==> config.mk <==
export PLATFORM = asap7
export DESIGN_NAME = rsb_mp_flat
export DESIGN_NICKNAME = d
export VERILOG_FILES = /design/src/rtl/rsb_mp_pkg.sv /design/src/rtl/rsb_mp_if.sv /design/src/rtl/rsb_mp_clr_match.sv /design/src/rtl/rsb_mp.sv /design/src/flat_wrapper.sv
export SDC_FILE = /design/constraint.sdc
export NUM_CORES = 1
export LEC_CHECK = 0
export ABC_AREA = 1
export BUFFER_PORTS_ARGS = -buffer_cell BUFx4_ASAP7_75t_R
export CORE_MARGIN = 3
export CORE_UTILIZATION = 68
export CORNER = BC
export CTS_BUF_LIST = BUFx8_ASAP7_75t_R
export DETAILED_ROUTE_END_ITERATION = 16
export GPL_TIMING_DRIVEN = 0
export PLACE_DENSITY_LB_ADDON = 0.15
export SYNTH_ARGS = -nofsm -noshare
export SYNTH_HDL_FRONTEND = slang
export SYNTH_SLANG_ARGS = --single-unit
==> constraint.sdc <==
# times in ps, capacitances in fF
create_clock -name clk -period 1030 [get_ports clk]
set_input_delay 103 -clock clk [delete_from_list [all_inputs] [get_ports clk]]
set_output_delay 103 -clock clk [all_outputs]
set_load 1 [all_outputs]
==> src/rtl/rsb_mp_pkg.sv <==
// rsb_mp_pkg: shared types and helpers for the multi-port counting register
// scoreboard (rsb_mp) and its sub-blocks.
package rsb_mp_pkg;

  typedef enum logic {
    RSB_RUN   = 1'b0,
    RSB_DRAIN = 1'b1
  } rsb_state_t;

  // Largest value a CNT_WIDTH-bit pending counter can hold.
  function automatic int cnt_max(input int w);
    return (1 << w) - 1;
  endfunction

  // Width of a writeback-port index (at least one bit).
  function automatic int sel_width(input int n_wb);
    return (n_wb > 1) ? $clog2(n_wb) : 1;
  endfunction

endpackage

==> src/rtl/rsb_mp_if.sv <==
// rsb_mp_if: issue/writeback signal bundle of the register scoreboard.
//   master : issue stage / EXU side (drives flush, set, check and clear requests)
//   slave  : scoreboard side (returns ready, stall/forward info, status, errors)
interface rsb_mp_if
  import rsb_mp_pkg::*;
#(
  parameter int N_REG = 32,
  parameter int N_CHK = 2,
  parameter int N_WB  = 2
);
  localparam int AW = $clog2(N_REG);
  localparam int WW = sel_width(N_WB);

  logic                       pipe_flush;
  logic                       exu_idle;
  logic                       set_en;
  logic [AW-1:0]              set_rd_addr;
  logic                       set_ready;
  logic [N_CHK-1:0]           chk_en;
  logic [N_CHK-1:0][AW-1:0]   chk_addr;
  logic [N_CHK-1:0]           chk_stall;
  logic [N_CHK-1:0]           chk_fwd;
  logic [N_CHK-1:0][WW-1:0]   chk_fwd_sel;
  logic [N_WB-1:0]            clr_en;
  logic [N_WB-1:0][AW-1:0]    clr_addr;
  logic [N_REG-1:0]           busy_vec;
  logic                       draining;
  logic                       err_overflow;
  logic                       err_underflow;

  modport master (
    output pipe_flush, exu_idle, set_en, set_rd_addr, chk_en, chk_addr, clr_en, clr_addr,
    input  set_ready, chk_stall, chk_fwd, chk_fwd_sel, busy_vec, draining,
           err_overflow, err_underflow
  );

  modport slave (
    input  pipe_flush, exu_idle, set_en, set_rd_addr, chk_en, chk_addr, clr_en, clr_addr,
    output set_ready, chk_stall, chk_fwd, chk_fwd_sel, busy_vec, draining,
           err_overflow, err_underflow
  );

endinterface

==> src/rtl/rsb_mp_clr_match.sv <==
// rsb_clr_match: combinational writeback matcher for one queried register.
//   addr     : queried register (0 never matches)
//   clr_en   : per-port writeback valid
//   clr_addr : per-port writeback rd
//   nclr     : number of valid writeback ports targeting addr
//   sel      : lowest-index matching port, 0 when nothing matches
module rsb_clr_match #(
  parameter int N_WB = 2,
  parameter int AW   = 5,
  parameter int WW   = 1,
  parameter int NW   = 2
) (
  input  logic [AW-1:0]           addr,
  input  logic [N_WB-1:0]         clr_en,
  input  logic [N_WB-1:0][AW-1:0] clr_addr,
  output logic [NW-1:0]           nclr,
  output logic [WW-1:0]           sel
);

  always_comb begin
    // NOTE: every always_comb output gets a default first so no path leaves it unassigned (no latch).
    nclr = '0;
    sel  = '0;
    // Walking downwards lets the lowest matching index win the select.
    for (int p = N_WB - 1; p >= 0; p--) begin
      if (clr_en[p] && clr_addr[p] == addr && addr != '0) begin
        nclr = nclr + NW'(1);
        sel  = WW'(p);
      end
    end
  end

endmodule

==> src/rtl/rsb_mp.sv <==
// rsb_mp: multi-port counting register scoreboard for the issue stage.
//   clk, rst : clock, asynchronous active-high reset
//   bus      : rsb_mp_if.slave -- set (issue of a tracked rd), N_CHK source
//              checks, N_WB writeback clears, flush/idle control, busy vector,
//              drain status and sticky overflow/underflow flags.
// Each register keeps a count of outstanding writes. After a flush the block
// drains (all counts forced to 0) until the EXU reports idle.
module rsb_mp
  import rsb_mp_pkg::*;
#(
  parameter int N_REG     = 32,
  parameter int N_CHK     = 2,
  parameter int N_WB      = 2,
  parameter int CNT_WIDTH = 2
) (
  input logic     clk,
  input logic     rst,
  rsb_mp_if.slave bus
);

  localparam int AW = $clog2(N_REG);
  localparam int WW = sel_width(N_WB);
  localparam int NW = $clog2(N_WB + 1);
  localparam logic [CNT_WIDTH-1:0] CNT_MAX = CNT_WIDTH'(cnt_max(CNT_WIDTH));

  rsb_state_t           state;
  logic [CNT_WIDTH-1:0] count    [N_REG];
  logic [CNT_WIDTH-1:0] rem      [N_REG];  // count after this cycle's clears
  logic [CNT_WIDTH-1:0] cnt_next [N_REG];
  logic [NW-1:0]        nclr     [N_REG];
  logic [WW-1:0]        unused_sel [N_REG];
  logic [N_REG-1:0]     under;
  logic [NW-1:0]        chk_nclr [N_CHK];
  logic [N_CHK-1:0][WW-1:0] chk_sel;
  logic                 run_upd;
  logic                 set_acc;

  // Counts only move in RUN cycles without a flush; otherwise they are zeroed.
  assign run_upd = (state == RSB_RUN) && !bus.pipe_flush;

  for (genvar r = 0; r < N_REG; r++) begin : g_reg_match
    rsb_clr_match #(.N_WB(N_WB), .AW(AW), .WW(WW), .NW(NW)) u_match (
      .addr     (AW'(r)),
      .clr_en   (bus.clr_en),
      .clr_addr (bus.clr_addr),
      .nclr     (nclr[r]),
      .sel      (unused_sel[r])
    );
  end

  for (genvar i = 0; i < N_CHK; i++) begin : g_chk_match
    rsb_clr_match #(.N_WB(N_WB), .AW(AW), .WW(WW), .NW(NW)) u_match (
      .addr     (bus.chk_addr[i]),
      .clr_en   (bus.clr_en),
      .clr_addr (bus.clr_addr),
      .nclr     (chk_nclr[i]),
      .sel      (chk_sel[i])
    );
  end

  // Saturating clear; a clear beyond the count is flagged as underflow.
  always_comb begin
    for (int r = 0; r < N_REG; r++) begin
      rem[r]   = '0;
      under[r] = 1'b0;
      if (int'(nclr[r]) > int'(count[r])) under[r] = 1'b1;
      else rem[r] = count[r] - CNT_WIDTH'(nclr[r]);
    end
  end

  assign bus.set_ready = (state == RSB_RUN) &&
                         (bus.set_rd_addr == '0 || rem[bus.set_rd_addr] != CNT_MAX);
  assign set_acc       = bus.set_en && bus.set_ready && bus.set_rd_addr != '0;

  always_comb begin
    for (int r = 0; r < N_REG; r++) begin
      cnt_next[r] = '0;
      if (run_upd)
        cnt_next[r] = rem[r] + CNT_WIDTH'(set_acc && bus.set_rd_addr == AW'(r));
    end
  end

  // Checks see committed counts minus same-cycle clears; a same-cycle set is
  // deliberately not bypassed.
  always_comb begin
    bus.chk_stall = '0;
    bus.chk_fwd   = '0;
    for (int i = 0; i < N_CHK; i++) begin
      if (bus.chk_en[i] && bus.chk_addr[i] != '0) begin
        bus.chk_stall[i] = (state == RSB_DRAIN) ||
                           (int'(count[bus.chk_addr[i]]) > int'(chk_nclr[i]));
        bus.chk_fwd[i]   = (chk_nclr[i] != '0);
      end
    end
  end

  assign bus.chk_fwd_sel = chk_sel;
  assign bus.draining    = (state == RSB_DRAIN);

  always_comb begin
    bus.busy_vec = '0;
    for (int r = 1; r < N_REG; r++) bus.busy_vec[r] = (count[r] != '0);
  end

  // NOTE: state, counters and flags use non-blocking assignments; the counter array is small flops, so it is reset like any other state.
  always_ff @(posedge clk or posedge rst) begin
    if (rst) begin
      for (int r = 0; r < N_REG; r++) count[r] <= '0;
    end else begin
      for (int r = 1; r < N_REG; r++) count[r] <= cnt_next[r];
    end
  end

  always_ff @(posedge clk or posedge rst) begin
    if (rst) begin
      state             <= RSB_RUN;
      bus.err_overflow  <= 1'b0;
      bus.err_underflow <= 1'b0;
    end else begin
      case (state)
        RSB_RUN:   if (bus.pipe_flush) state <= RSB_DRAIN;
        RSB_DRAIN: if (bus.exu_idle && !bus.pipe_flush) state <= RSB_RUN;
        default:   state <= RSB_RUN;
      endcase
      if (run_upd && bus.set_en && !bus.set_ready) bus.err_overflow  <= 1'b1;
      if (run_upd && |under)                       bus.err_underflow <= 1'b1;
    end
  end

endmodule
==> src/flat_wrapper.sv <==
// flat-port wrapper written by rule: the top's interface ports become plain ports
module rsb_mp_flat import rsb_mp_pkg::*;
#(
  parameter int N_REG     = 32,
  parameter int N_CHK     = 2,
  parameter int N_WB      = 2,
  parameter int CNT_WIDTH = 2
)
  (clk, rst, bus_pipe_flush, bus_exu_idle, bus_set_en, bus_set_rd_addr, bus_chk_en, bus_chk_addr, bus_clr_en, bus_clr_addr, bus_set_ready, bus_chk_stall, bus_chk_fwd, bus_chk_fwd_sel, bus_busy_vec, bus_draining, bus_err_overflow, bus_err_underflow);
  rsb_mp_if #(.N_REG(N_REG), .N_CHK(N_CHK), .N_WB(N_WB)) bus_i ();
  input logic clk;
  input logic rst;
  input wire logic [$bits(bus_i.pipe_flush)-1:0] bus_pipe_flush;
  input wire logic [$bits(bus_i.exu_idle)-1:0] bus_exu_idle;
  input wire logic [$bits(bus_i.set_en)-1:0] bus_set_en;
  input wire logic [$bits(bus_i.set_rd_addr)-1:0] bus_set_rd_addr;
  input wire logic [$bits(bus_i.chk_en)-1:0] bus_chk_en;
  input wire logic [$bits(bus_i.chk_addr)-1:0] bus_chk_addr;
  input wire logic [$bits(bus_i.clr_en)-1:0] bus_clr_en;
  input wire logic [$bits(bus_i.clr_addr)-1:0] bus_clr_addr;
  output wire logic [$bits(bus_i.set_ready)-1:0] bus_set_ready;
  output wire logic [$bits(bus_i.chk_stall)-1:0] bus_chk_stall;
  output wire logic [$bits(bus_i.chk_fwd)-1:0] bus_chk_fwd;
  output wire logic [$bits(bus_i.chk_fwd_sel)-1:0] bus_chk_fwd_sel;
  output wire logic [$bits(bus_i.busy_vec)-1:0] bus_busy_vec;
  output wire logic [$bits(bus_i.draining)-1:0] bus_draining;
  output wire logic [$bits(bus_i.err_overflow)-1:0] bus_err_overflow;
  output wire logic [$bits(bus_i.err_underflow)-1:0] bus_err_underflow;
  assign bus_i.pipe_flush = bus_pipe_flush;
  assign bus_i.exu_idle = bus_exu_idle;
  assign bus_i.set_en = bus_set_en;
  assign bus_i.set_rd_addr = bus_set_rd_addr;
  assign bus_i.chk_en = bus_chk_en;
  assign bus_i.chk_addr = bus_chk_addr;
  assign bus_i.clr_en = bus_clr_en;
  assign bus_i.clr_addr = bus_clr_addr;
  assign bus_set_ready = bus_i.set_ready;
  assign bus_chk_stall = bus_i.chk_stall;
  assign bus_chk_fwd = bus_i.chk_fwd;
  assign bus_chk_fwd_sel = bus_i.chk_fwd_sel;
  assign bus_busy_vec = bus_i.busy_vec;
  assign bus_draining = bus_i.draining;
  assign bus_err_overflow = bus_i.err_overflow;
  assign bus_err_underflow = bus_i.err_underflow;
  rsb_mp #(.N_REG(N_REG), .N_CHK(N_CHK), .N_WB(N_WB), .CNT_WIDTH(CNT_WIDTH)) u_core (.clk(clk), .rst(rst), .bus(bus_i));
endmodule
==> results_dict.tcl, run 1 <==
set metrics [dict create \
    gp_congestion 0.6348 \
    postCtsSetupRepairBufs 0 \
    cts_hold_buf 0 \
    worst_ir_drop_vdd_mv 0.7216 \
    die_y_um 20.78 \
    min_period_over_period 0.5311 \
    cts.sinks 65 \
    syn_inst 1336 \
    clock_skew_ps 3.746 \
    grtUsageTotal 0.1225 \
    hpwl_mm 3.811 \
    routedWlPerCell_um 2.864 \
    worst_slack_ps 483.0 \
    ys_types 41 \
    p_leak_uw 0.09589 \
    final_area_um2 162.8 \
    max-cap-violations 0 \
    yosysWarnings 1 \
    power.density_nw_per_um2 1484 \
    slew_violations 0 \
    cts_tree "done" \
    antennaDiodeCount 0 \
    cts-resized-gates 0 \
    root_buffer "BUFx8" \
    finalHoldViolations 0 \
    area_growth_pct 9.559 \
    numCtsBuffers 9 \
    drive_gt1_frac 0.2042 \
    viasPerCell 8.146 \
    core_um2 211.0 \
    ys_seq_elements 65 \
    cts.reportedPaths.clkPinSlew_ps 12 \
    ys_seq_area_frac 0.1659 \
    cp-end-kind "primary output" \
    io_pins 76 \
    avgSynthCellArea_um2 0.1112 \
    worst_hold_path_type "flip-flop to flip-flop" \
    final_nets 1534 \
    grt.overflow.total 0 \
    swShare 0.4473 \
    critPathMaxFanout 10 \
    seq_power_share 0.224 \
    synth_ff_type "DFFASRHQNx1" \
    vias 12870 \
    worstMarginPinSlew_ps 96.09 \
    synthMostInstantiatedCell "INVx1" \
    finalSetupTns_ps 0 \
    clockPowerShare 0.359 \
    outcome "finished clean" \
    required_ps 927 \
    clock_latency_ps 43 \
    synth_common_cells "INVx1 (236), NOR2x1 (163), AOI21x1 (122)" \
    pwr-share-comb 0.417 \
    slew_headroom 0.6997 \
    cp-start-kind "primary input" \
    fp-row-count 53 \
    yosysTopAreaCell "DFFASRHQNx1" \
    grt_pass1_wl_mm 6.586 \
    place_ws_ps 491.9 \
    port_buffers 57 \
    yosysTopAreaCellShare 0.1659 \
    antenna_left 0 \
    wirelength_mm 4.525 \
    synth_area_um2 148.6 \
    grt_pass1_vias 11260 \
    grt_max_degree 41 \
    start_util 0.7042 \
    rsz0062_at_grt "no" \
    cts.htree.levels 3 \
    intPower_uw 133.4 \
    route.detailed.drc 0 \
    drt_iter0_markers 254 \
    period_needed_ps 547.0 \
    clockBufferDepth 2 \
    die_area_um2 431.8 \
    die_w_um 20.78 \
    synth_area_leaders "DFFASRHQNx1 (17%), NOR2x1 (9.6%), AOI21x1 (9.6%), NAND3x1 (8.7%), OAI21x1 (7.2%)" \
    place_area_um2 160.6 \
    setup_viol_count_final 0 \
    p_switching_uw 108.0 \
    fmax_ghz 1.828 \
    ys_async_sr_fraction 1.000 \
    crit_arrival_ps 444 \
    path_class "primary input to primary output" \
    firstDrtPassIters 4 \
]
==> state kept, by name, indices dropped and copies added (netlist names) <==
signal                    cells
u_core.count                 62
u_core.bus.draining           1
u_core.bus.err_overflow       1
u_core.bus.err_underflow      1
==> worst paths after layout <==
path | start | endpoint | slack [ps] | cells after the start
setup / recovery | bus_clr_en[1] | bus_set_ready | 483 | 17
hold / removal | u_core.bus.err_overflow | u_core.bus.err_overflow | 38 | 1
setup reg to reg | u_core.count[48] | u_core.count[54] | 696 | 14
hold reg to reg | u_core.bus.err_overflow | u_core.bus.err_overflow | 38 | 1
max in group asynchronous | rst | u_core.count[3] | 869 | 3
min in group asynchronous | rst | u_core.count[58] | 85 | 2
==> power groups by stage <==
stage	clock (uW)	combinational, uW	sequential [uW]
floorplan	0	81.2	55.3
detailed placement	0	98.8	55.4
CTS	86.3	99.0	54.2
global route	89.2	103	54.2
global placement	0	97.4	55.5
finish	86.6	101	54.2
==> placed cells by master, fill, tap and decap left out, types with 3 or more instances in the layout <==
cell	instances
AO22x1	8
NAND2x2	12
BUFx2	49
AOI22x1	10
AO221x1	16
AO21x1	63
AND2x2	83
OR3x1	4
BUFx4	57
AOI21x1	122
NAND3x1	81
NOR2x1	163
BUFx8	10
OAI21x1	92
INVx2	7
INVx1	236
FAx1	31
OAI22x1	8
DFFASRHQNx1	65
OA21x2	29
NOR2x2	9
NAND2x1	103
OA211x2	6
BUFx3	5
AO32x1	14
TIEHIx1	65
BUFx6f	5
XOR2x2	9
AND3x1	53
BUFx4f	7
AOI221x1	3
AND5x1	3
OR4x1	6
INVx3	4
NOR3x1	20
==> cell families after synthesis <==
group	count (synthesis)	synth area share
simple gates	544	0.3800
compound gates	375	0.2896
buf+inv	308	0.1094
flops	65	0.1659
fa+ha+maj	31	0.04259
xor+xnor	11	0.01188
other cells	2	0.0005889
==> routing by layer <==
metal / vias up / GRT usage / routed length [um]
M2: 6795 / 0.2662 / 1297
M3: 1381 / 0.2422 / 2092
M5: 7 / 0.02994 / 190
M6: 0 / 0 / 1
M4: 181 / 0.05738 / 942
M7: - / 0 / 0
M1: 4506 / - / -
==> per-stage QoR <==
stage	total power [uW]	hold WS [ps]	cells	utilization
6_report	241.5	37.91	1580	0.7715
5_1_grt	246.4	39.23	1580	0.7715
4_1_cts	239.5	37.80	1580	0.7715
3_5_place_dp	154.2	37.01	1564	0.7613
3_3_place_gp	152.8	37.27	1563	0.7597
2_1_floorplan	136.4	35.90	1400	-
==> worst max-delay path, cell delays in order <==
cell and delay, ps:
BUFx4 20, INVx1 15, NOR2x2 22, NAND2x1 24
NOR2x1 17, INVx1 20, FAx1 51, INVx1 17
OAI21x1 19, NOR2x1 12, NOR2x1 11, AOI21x1 11
NOR2x1 11, AOI21x1 12, AOI21x1 24, BUFx6f 27
BUFx4 23
==> final cells by class <==
type	instances	area (um^2)
plain buffers	66	5.555
repair buffers	58	6.138
multi-input cells	961	107.6
flip-flops and latches	65	24.64
fillers	1176	48.20
clock buffers	10	1.750
well taps	106	3.091
inverters	242	10.72
clock inverters	6	0.4082
tie cells	66	2.887
Power figures use the tool's default switching activity.
==> inputs of run 2 (changes only) <==
- ABC_AREA: 1 -> 0
- CORE_UTILIZATION: 68 -> 63
- clock period: 1030 -> 520 ps (I/O delays scaled with it)
==> run 2 against run 1 <==
Largest power group is now the clock network. Setup slack worse by 440 ps. Critical path type unchanged. Die area down 5.6%. Sequential share of layout area up 2.2 points. Total power up 95%. Critical endpoint unchanged.
==> results_dict.tcl, run 2 <==
set metrics [dict create \
    wirelength_mm 4.353 \
    crit_chain "BUFx4, INVx2, BUFx2, AND4x1, AND2x2, INVx1, FAx1, OR3x1, OA211x2, INVx1, OA211x2, OAI21x1, AO32x1, AO31x2, OR2x2, BUFx3, AND2x2, BUFx4" \
    core_um2 194.8 \
    layout_common_cells "INVx1 (155), NAND2x1 (128), AND2x2 (75), BUFx2 (74), OA211x2 (73)" \
    hold_depth 2 \
    final_nets 1344 \
    min_period_over_period 0.9175 \
    route.detailed.drc 0 \
    routedWlPerCell_um 3.141 \
    p_leak_uw 0.09144 \
    grt.overflow.total 0 \
    utilization 0.7286 \
    gp_congestion 0.6740 \
    grt_max_degree 36 \
    worst_ir_drop_vdd_mv 1.085 \
    crit_arrival_ps 425 \
    die_area_um2 407.4 \
    clockBufferDepth 2 \
    vias 12390 \
    die_y_um 20.19 \
    drive_gt1_frac 0.3497 \
    cts.reportedPaths.clkPinSlew_ps 11 \
    die_w_um 20.19 \
    rr_worst_depth 13 \
    cts_hold_buf 0 \
    viasPerCell 8.936 \
    start_util 0.6507 \
    antenna_left 0 \
    fmax_ghz 2.096 \
    slowest_stage "FAx1" \
    root_buffer "BUFx8" \
    path_class "primary input to primary output" \
    firstDrtPassIters 4 \
    slew_violations 0 \
    ys_seq_elements 65 \
    top_register "u_core.count" \
    cts.htree.levels 3 \
    outcome "finished clean" \
    cts.sinks 65 \
    ys_seq_area_frac 0.1944 \
    numCtsBuffers 9 \
    cp-start-kind "primary input" \
    cts_tree "done" \
    io_pins 76 \
    synth_area_um2 126.8 \
    clock_skew_ps 3.355 \
    slew_headroom 0.6326 \
    area_growth_pct 11.97 \
    rsz0062_at_grt "no" \
    setup_viol_count_final 0 \
    max-cap-violations 0 \
    avgSynthCellArea_um2 0.1114 \
    power.density_nw_per_um2 3318 \
    hpwl_mm 3.556 \
    ys_async_sr_fraction 1.000 \
    critPathMaxFanout 10 \
    syn_inst 1138 \
    grt_pass1_vias 10520 \
    cts-resized-gates 0 \
    largest_reg_flops 62 \
    required_ps 468 \
    drt_iter0_markers 422 \
    grt_pass1_wl_mm 6.235 \
    synth_area_leaders "DFFASRHQNx1 (19%), NAND2x1 (8.8%), OA211x2 (6.7%), INVx1 (5.3%), AND2x2 (5.2%)" \
    grtUsageTotal 0.1230 \
    worstMarginPinSlew_ps 117.6 \
    worst_hold_path_type "primary input to flip-flop" \
    finalSetupTns_ps 0 \
    yosysTopAreaCell "DFFASRHQNx1" \
    finalHoldViolations 0 \
    max_stage_delay_ps 31 \
    ys_types 47 \
    synthMostInstantiatedCell "INVx1" \
    port_buffers 65 \
    cp-end-kind "primary output" \
    clock_latency_ps 43 \
    postCtsSetupRepairBufs 0 \
    fp-row-count 51 \
    yosysWarnings 1 \
    synth_common_cells "INVx1 (155), NAND2x1 (128), AND2x2 (75)" \
    synth_ff_type "DFFASRHQNx1" \
    antennaDiodeCount 0 \
    yosysTopAreaCellShare 0.1944 \
    mostFrequentLayoutCell "INVx1" \
    period_needed_ps 477.1 \
]
==> run 2: worst paths after layout <==
kind | from | endpoint | slack (ps)
max in group asynchronous | rst | u_core.count[26] | 418
worst max-delay path | bus_clr_addr[9] | bus_set_ready | 43
min in group asynchronous | rst | u_core.count[40] | 36
worst min register to register | u_core.bus.err_underflow | u_core.bus.err_underflow | 46
worst min-delay path | bus_exu_idle | u_core.bus.draining | 19
worst max register to register | u_core.count[20] | u_core.count[16] | 145
==> run 2: kinds of logic after synthesis <==
family	Yosys count	synth area share
DFF	65	0.1944
other	2	0.0006901
xor gates and xnor gates	14	0.01771
and+or+nand+nor	496	0.3679
buffers and inverters	246	0.1094
adders and majority gates	55	0.07476
AOI/OAI and AO/OA	260	0.2352
==> run 2: power breakdown <==
group / internal [uW] / total (uW) / switching, uW
registers: 107 / 108 / 1.46
logic: 72.5 / 176 / 104
clock network: 114 / 187 / 72.9
==> run 2: layout make-up <==
class                           count  area [um^2]
Buffer                             87        6.853
Tie cell                           66        2.887
Inverter                          159        7.028
Fill cell                        1128        52.87
Sequential cell                    65        24.64
Clock buffer                       13        2.274
Tap cell                          102        2.974
Multi-Input combinational cell    825        88.18
Clock inverter                      3       0.1604
Timing Repair Buffer               66        6.955
==> run 2: critical path: cells and delay by family <==
family                   cells  cell delay, ps
buffers and inverters        7             116
AND/OR/NAND/NOR              5             112
AO/OA/AOI/OAI                5             105
adder cells (fa/ha/maj)      1              31
==> run 2: stage by stage <==
step / std cells / instance area, um^2 / setup slack, ps / hold slack [ps] / power (uW)
after floorplan: 1202 / 129.6 / 120.0 / 46.93 / 244.6
after global placement: 1369 / 139.2 / 54.79 / 45.88 / 280.0
after detailed placement: 1370 / 139.5 / 53.70 / 45.94 / 282.2
after CTS: 1386 / 142.0 / 51.41 / 19.58 / 465.7
after global routing: 1386 / 142.0 / 40.35 / 18.17 / 480.6
final: 1386 / 142.0 / 42.89 / 19.47 / 471.0
==> run 2: routing by layer <==
layer,global-route usage,wire length (um),vias to the layer above,part of all wire
M7,0,0,-,0
M6,0,7,2,0.0016
M5,0.03056,171,11,0.039
M4,0.06447,977,207,0.22
M3,0.2425,2006,1609,0.46
M2,0.2618,1189,6389,0.27
M1,-,-,4167,-
==> inputs of run 3 (changes only) <==
- CORE_UTILIZATION: 63 -> 57
- clock period: 520 -> 410 ps (I/O delays scaled with it)
==> run 3 against run 2 <==
Total power grew 21%. Hold slack worse by 11 ps. Via count is 0.41% lower. Critical path depth fell by 3. Register-to-register slack got worse by 110 ps. Global-route usage decreased by 0.52 points. Clock power increased by 11%. Clock skew down 0.46 ps. Utilization is 7.2 points lower. Combinational power up 27%. Sequential share of layout area about the same. Routed wire length grew 2.3%.
==> results_dict.tcl, run 3 (synthesis results as in run 2) <==
set metrics [dict create \
    outcome "finished clean" \
    route.detailed.drc 0 \
    power_uw 567.9 \
    die_area_um2 437.4 \
    largest_reg_flops 62 \
    layout_common_cells "INVx1 (152), NAND2x1 (128), AND2x2 (75), OA211x2 (73), BUFx2 (70)" \
    mostFrequentLayoutCell "INVx1" \
    reg2reg_from "u_core.count[20]" \
    final_nets 1346 \
    vias 12330 \
    die_y_um 20.91 \
    top_register "u_core.count" \
    path_delay_family "simple AND/OR/NAND/NOR gates" \
    grt_max_degree 39 \
    slowest_stage "OR5x1" \
    port_buffers 65 \
    max-cap-violations 0 \
    viasPerCell 8.854 \
    wirelength_mm 4.455 \
    slew_violations 0 \
    fmax_ghz 2.455 \
    worst_hold_path_type "primary input to flip-flop" \
    cts.sinks 65 \
    p_leak_uw 0.09172 \
    worstMarginPinSlew_ps 109.9 \
    routedWlPerCell_um 3.198 \
    io_pins 76 \
    power.density_nw_per_um2 3996 \
    cts.reportedPaths.clkPinSlew_ps 11 \
    hold_depth 2 \
    holdPathEnd "u_core.bus.draining" \
    slew_headroom 0.6567 \
    place_inst 1376 \
    core_um2 216.5 \
    cts_tree "done" \
    setup_viol_count_final 0 \
    cp.buffers_inverters 5 \
    drt_iter0_markers 503 \
    rrSetupSlack_ps 32 \
    worst_ir_drop_vdd_mv 1.703 \
    crit_arrival_ps 366 \
    cp-end-kind "primary output" \
    cts.htree.levels 3 \
    root_buffer "BUFx8" \
    die_w_um 20.91 \
    start_util 0.5855 \
    min_from "bus_exu_idle" \
    finalHoldViolations 0 \
    required_ps 369 \
    drive_gt1_frac 0.3533 \
    hpwl_mm 3.654 \
    finalNonFillerCells 1393 \
    rr_worst_depth 14 \
    gp_congestion 0.6576 \
    antennaDiodeCount 0 \
    grtUsageTotal 0.1179 \
    critPathMaxFanout 15 \
    antenna_left 0 \
    cp-start-kind "primary input" \
    r2r_end "u_core.count[16]" \
    numCtsBuffers 9 \
    period_needed_ps 407.3 \
    fp-row-count 54 \
    min_period_over_period 0.9934 \
    firstDrtPassIters 4 \
    clock_skew_ps 2.894 \
    grt_pass1_wl_mm 6.320 \
    path_class "primary input to primary output" \
    area_growth_pct 12.09 \
    max_stage_delay_ps 34 \
    grt_pass1_vias 10370 \
    crit_chain "BUFx4, BUFx3, OR5x1, BUFx2, FAx1, NOR3x1, AO21x1, AO32x1, INVx1, AND5x1, AO32x1, AO31x2, OR2x6, AND2x2, BUFx4" \
    rsz0062_at_grt "no" \
    grt.overflow.total 0 \
    clockBufferDepth 2 \
    clock_latency_ps 43 \
]
## run 3: layer usage
| metal | routed length [um] | global-route usage | vias to the layer above |
|---|---|---|---|
| M3 | 2052 | 0.2300 | 1528 |
| M4 | 978 | 0.06626 | 174 |
| M2 | 1239 | 0.2480 | 6458 |
| M6 | 3 | 0 | 0 |
| M7 | 0 | 0 | - |
| M1 | - | - | 4170 |
| M5 | 180 | 0.03167 | 4 |
## run 3: timing repair
item / 4_1_cts / 5_1_grt
setup buffers: 3 / 2
hold buffers: 0 / 0
endpoints found under the setup margin: 1 / 1
cloned: 0 / 0
gates resized for setup: 5 / 4
pin swaps: 3 / 5
## run 3: final cells by class
type	instances	area [um^2]
Multi-Input combinational cell	825	88.28
Fill cell	1316	74.42
Sequential cell	65	24.64
Timing Repair Buffer	71	7.392
Inverter	159	7.071
Buffer	84	6.648
Tap cell	108	3.149
Tie cell	66	2.887
Clock buffer	10	1.750
Clock inverter	5	0.2770
## run 3: worst max path at each step
| stage | from | end | cells after the start |
|---|---|---|---|
| after detailed placement | bus_clr_addr[8] | bus_set_ready | 16 |
| final | bus_clr_addr[3] | bus_set_ready | 15 |
| after floorplan | bus_clr_addr[0] | bus_set_ready | 15 |
| after global placement | bus_clr_addr[8] | bus_set_ready | 16 |
| after CTS | bus_clr_addr[3] | bus_set_ready | 15 |
| after global routing | bus_clr_addr[3] | bus_set_ready | 15 |
## run 3: report_power, final
| part | internal, uW | switching [uW] |
|---|---|---|
| clock network | 113 | 93.2 |
| logic | 92.5 | 131 |
| registers | 135 | 1.87 |
## run 3: metrics by stage
step                      TNS [ps]  hold slack (ps)  instance area (um^2)  utilization  setup slack [ps]
after floorplan                  0            36.66                 129.6            -             31.98
after global placement      -480.6            45.81                 139.4       0.6436            -37.67
after detailed placement    -436.2            46.23                 139.7       0.6452            -36.30
after CTS                        0            7.608                 142.0       0.6556             3.581
after global routing             0            8.463                 142.1       0.6563           0.09562
final                            0            8.471                 142.1       0.6563             2.724
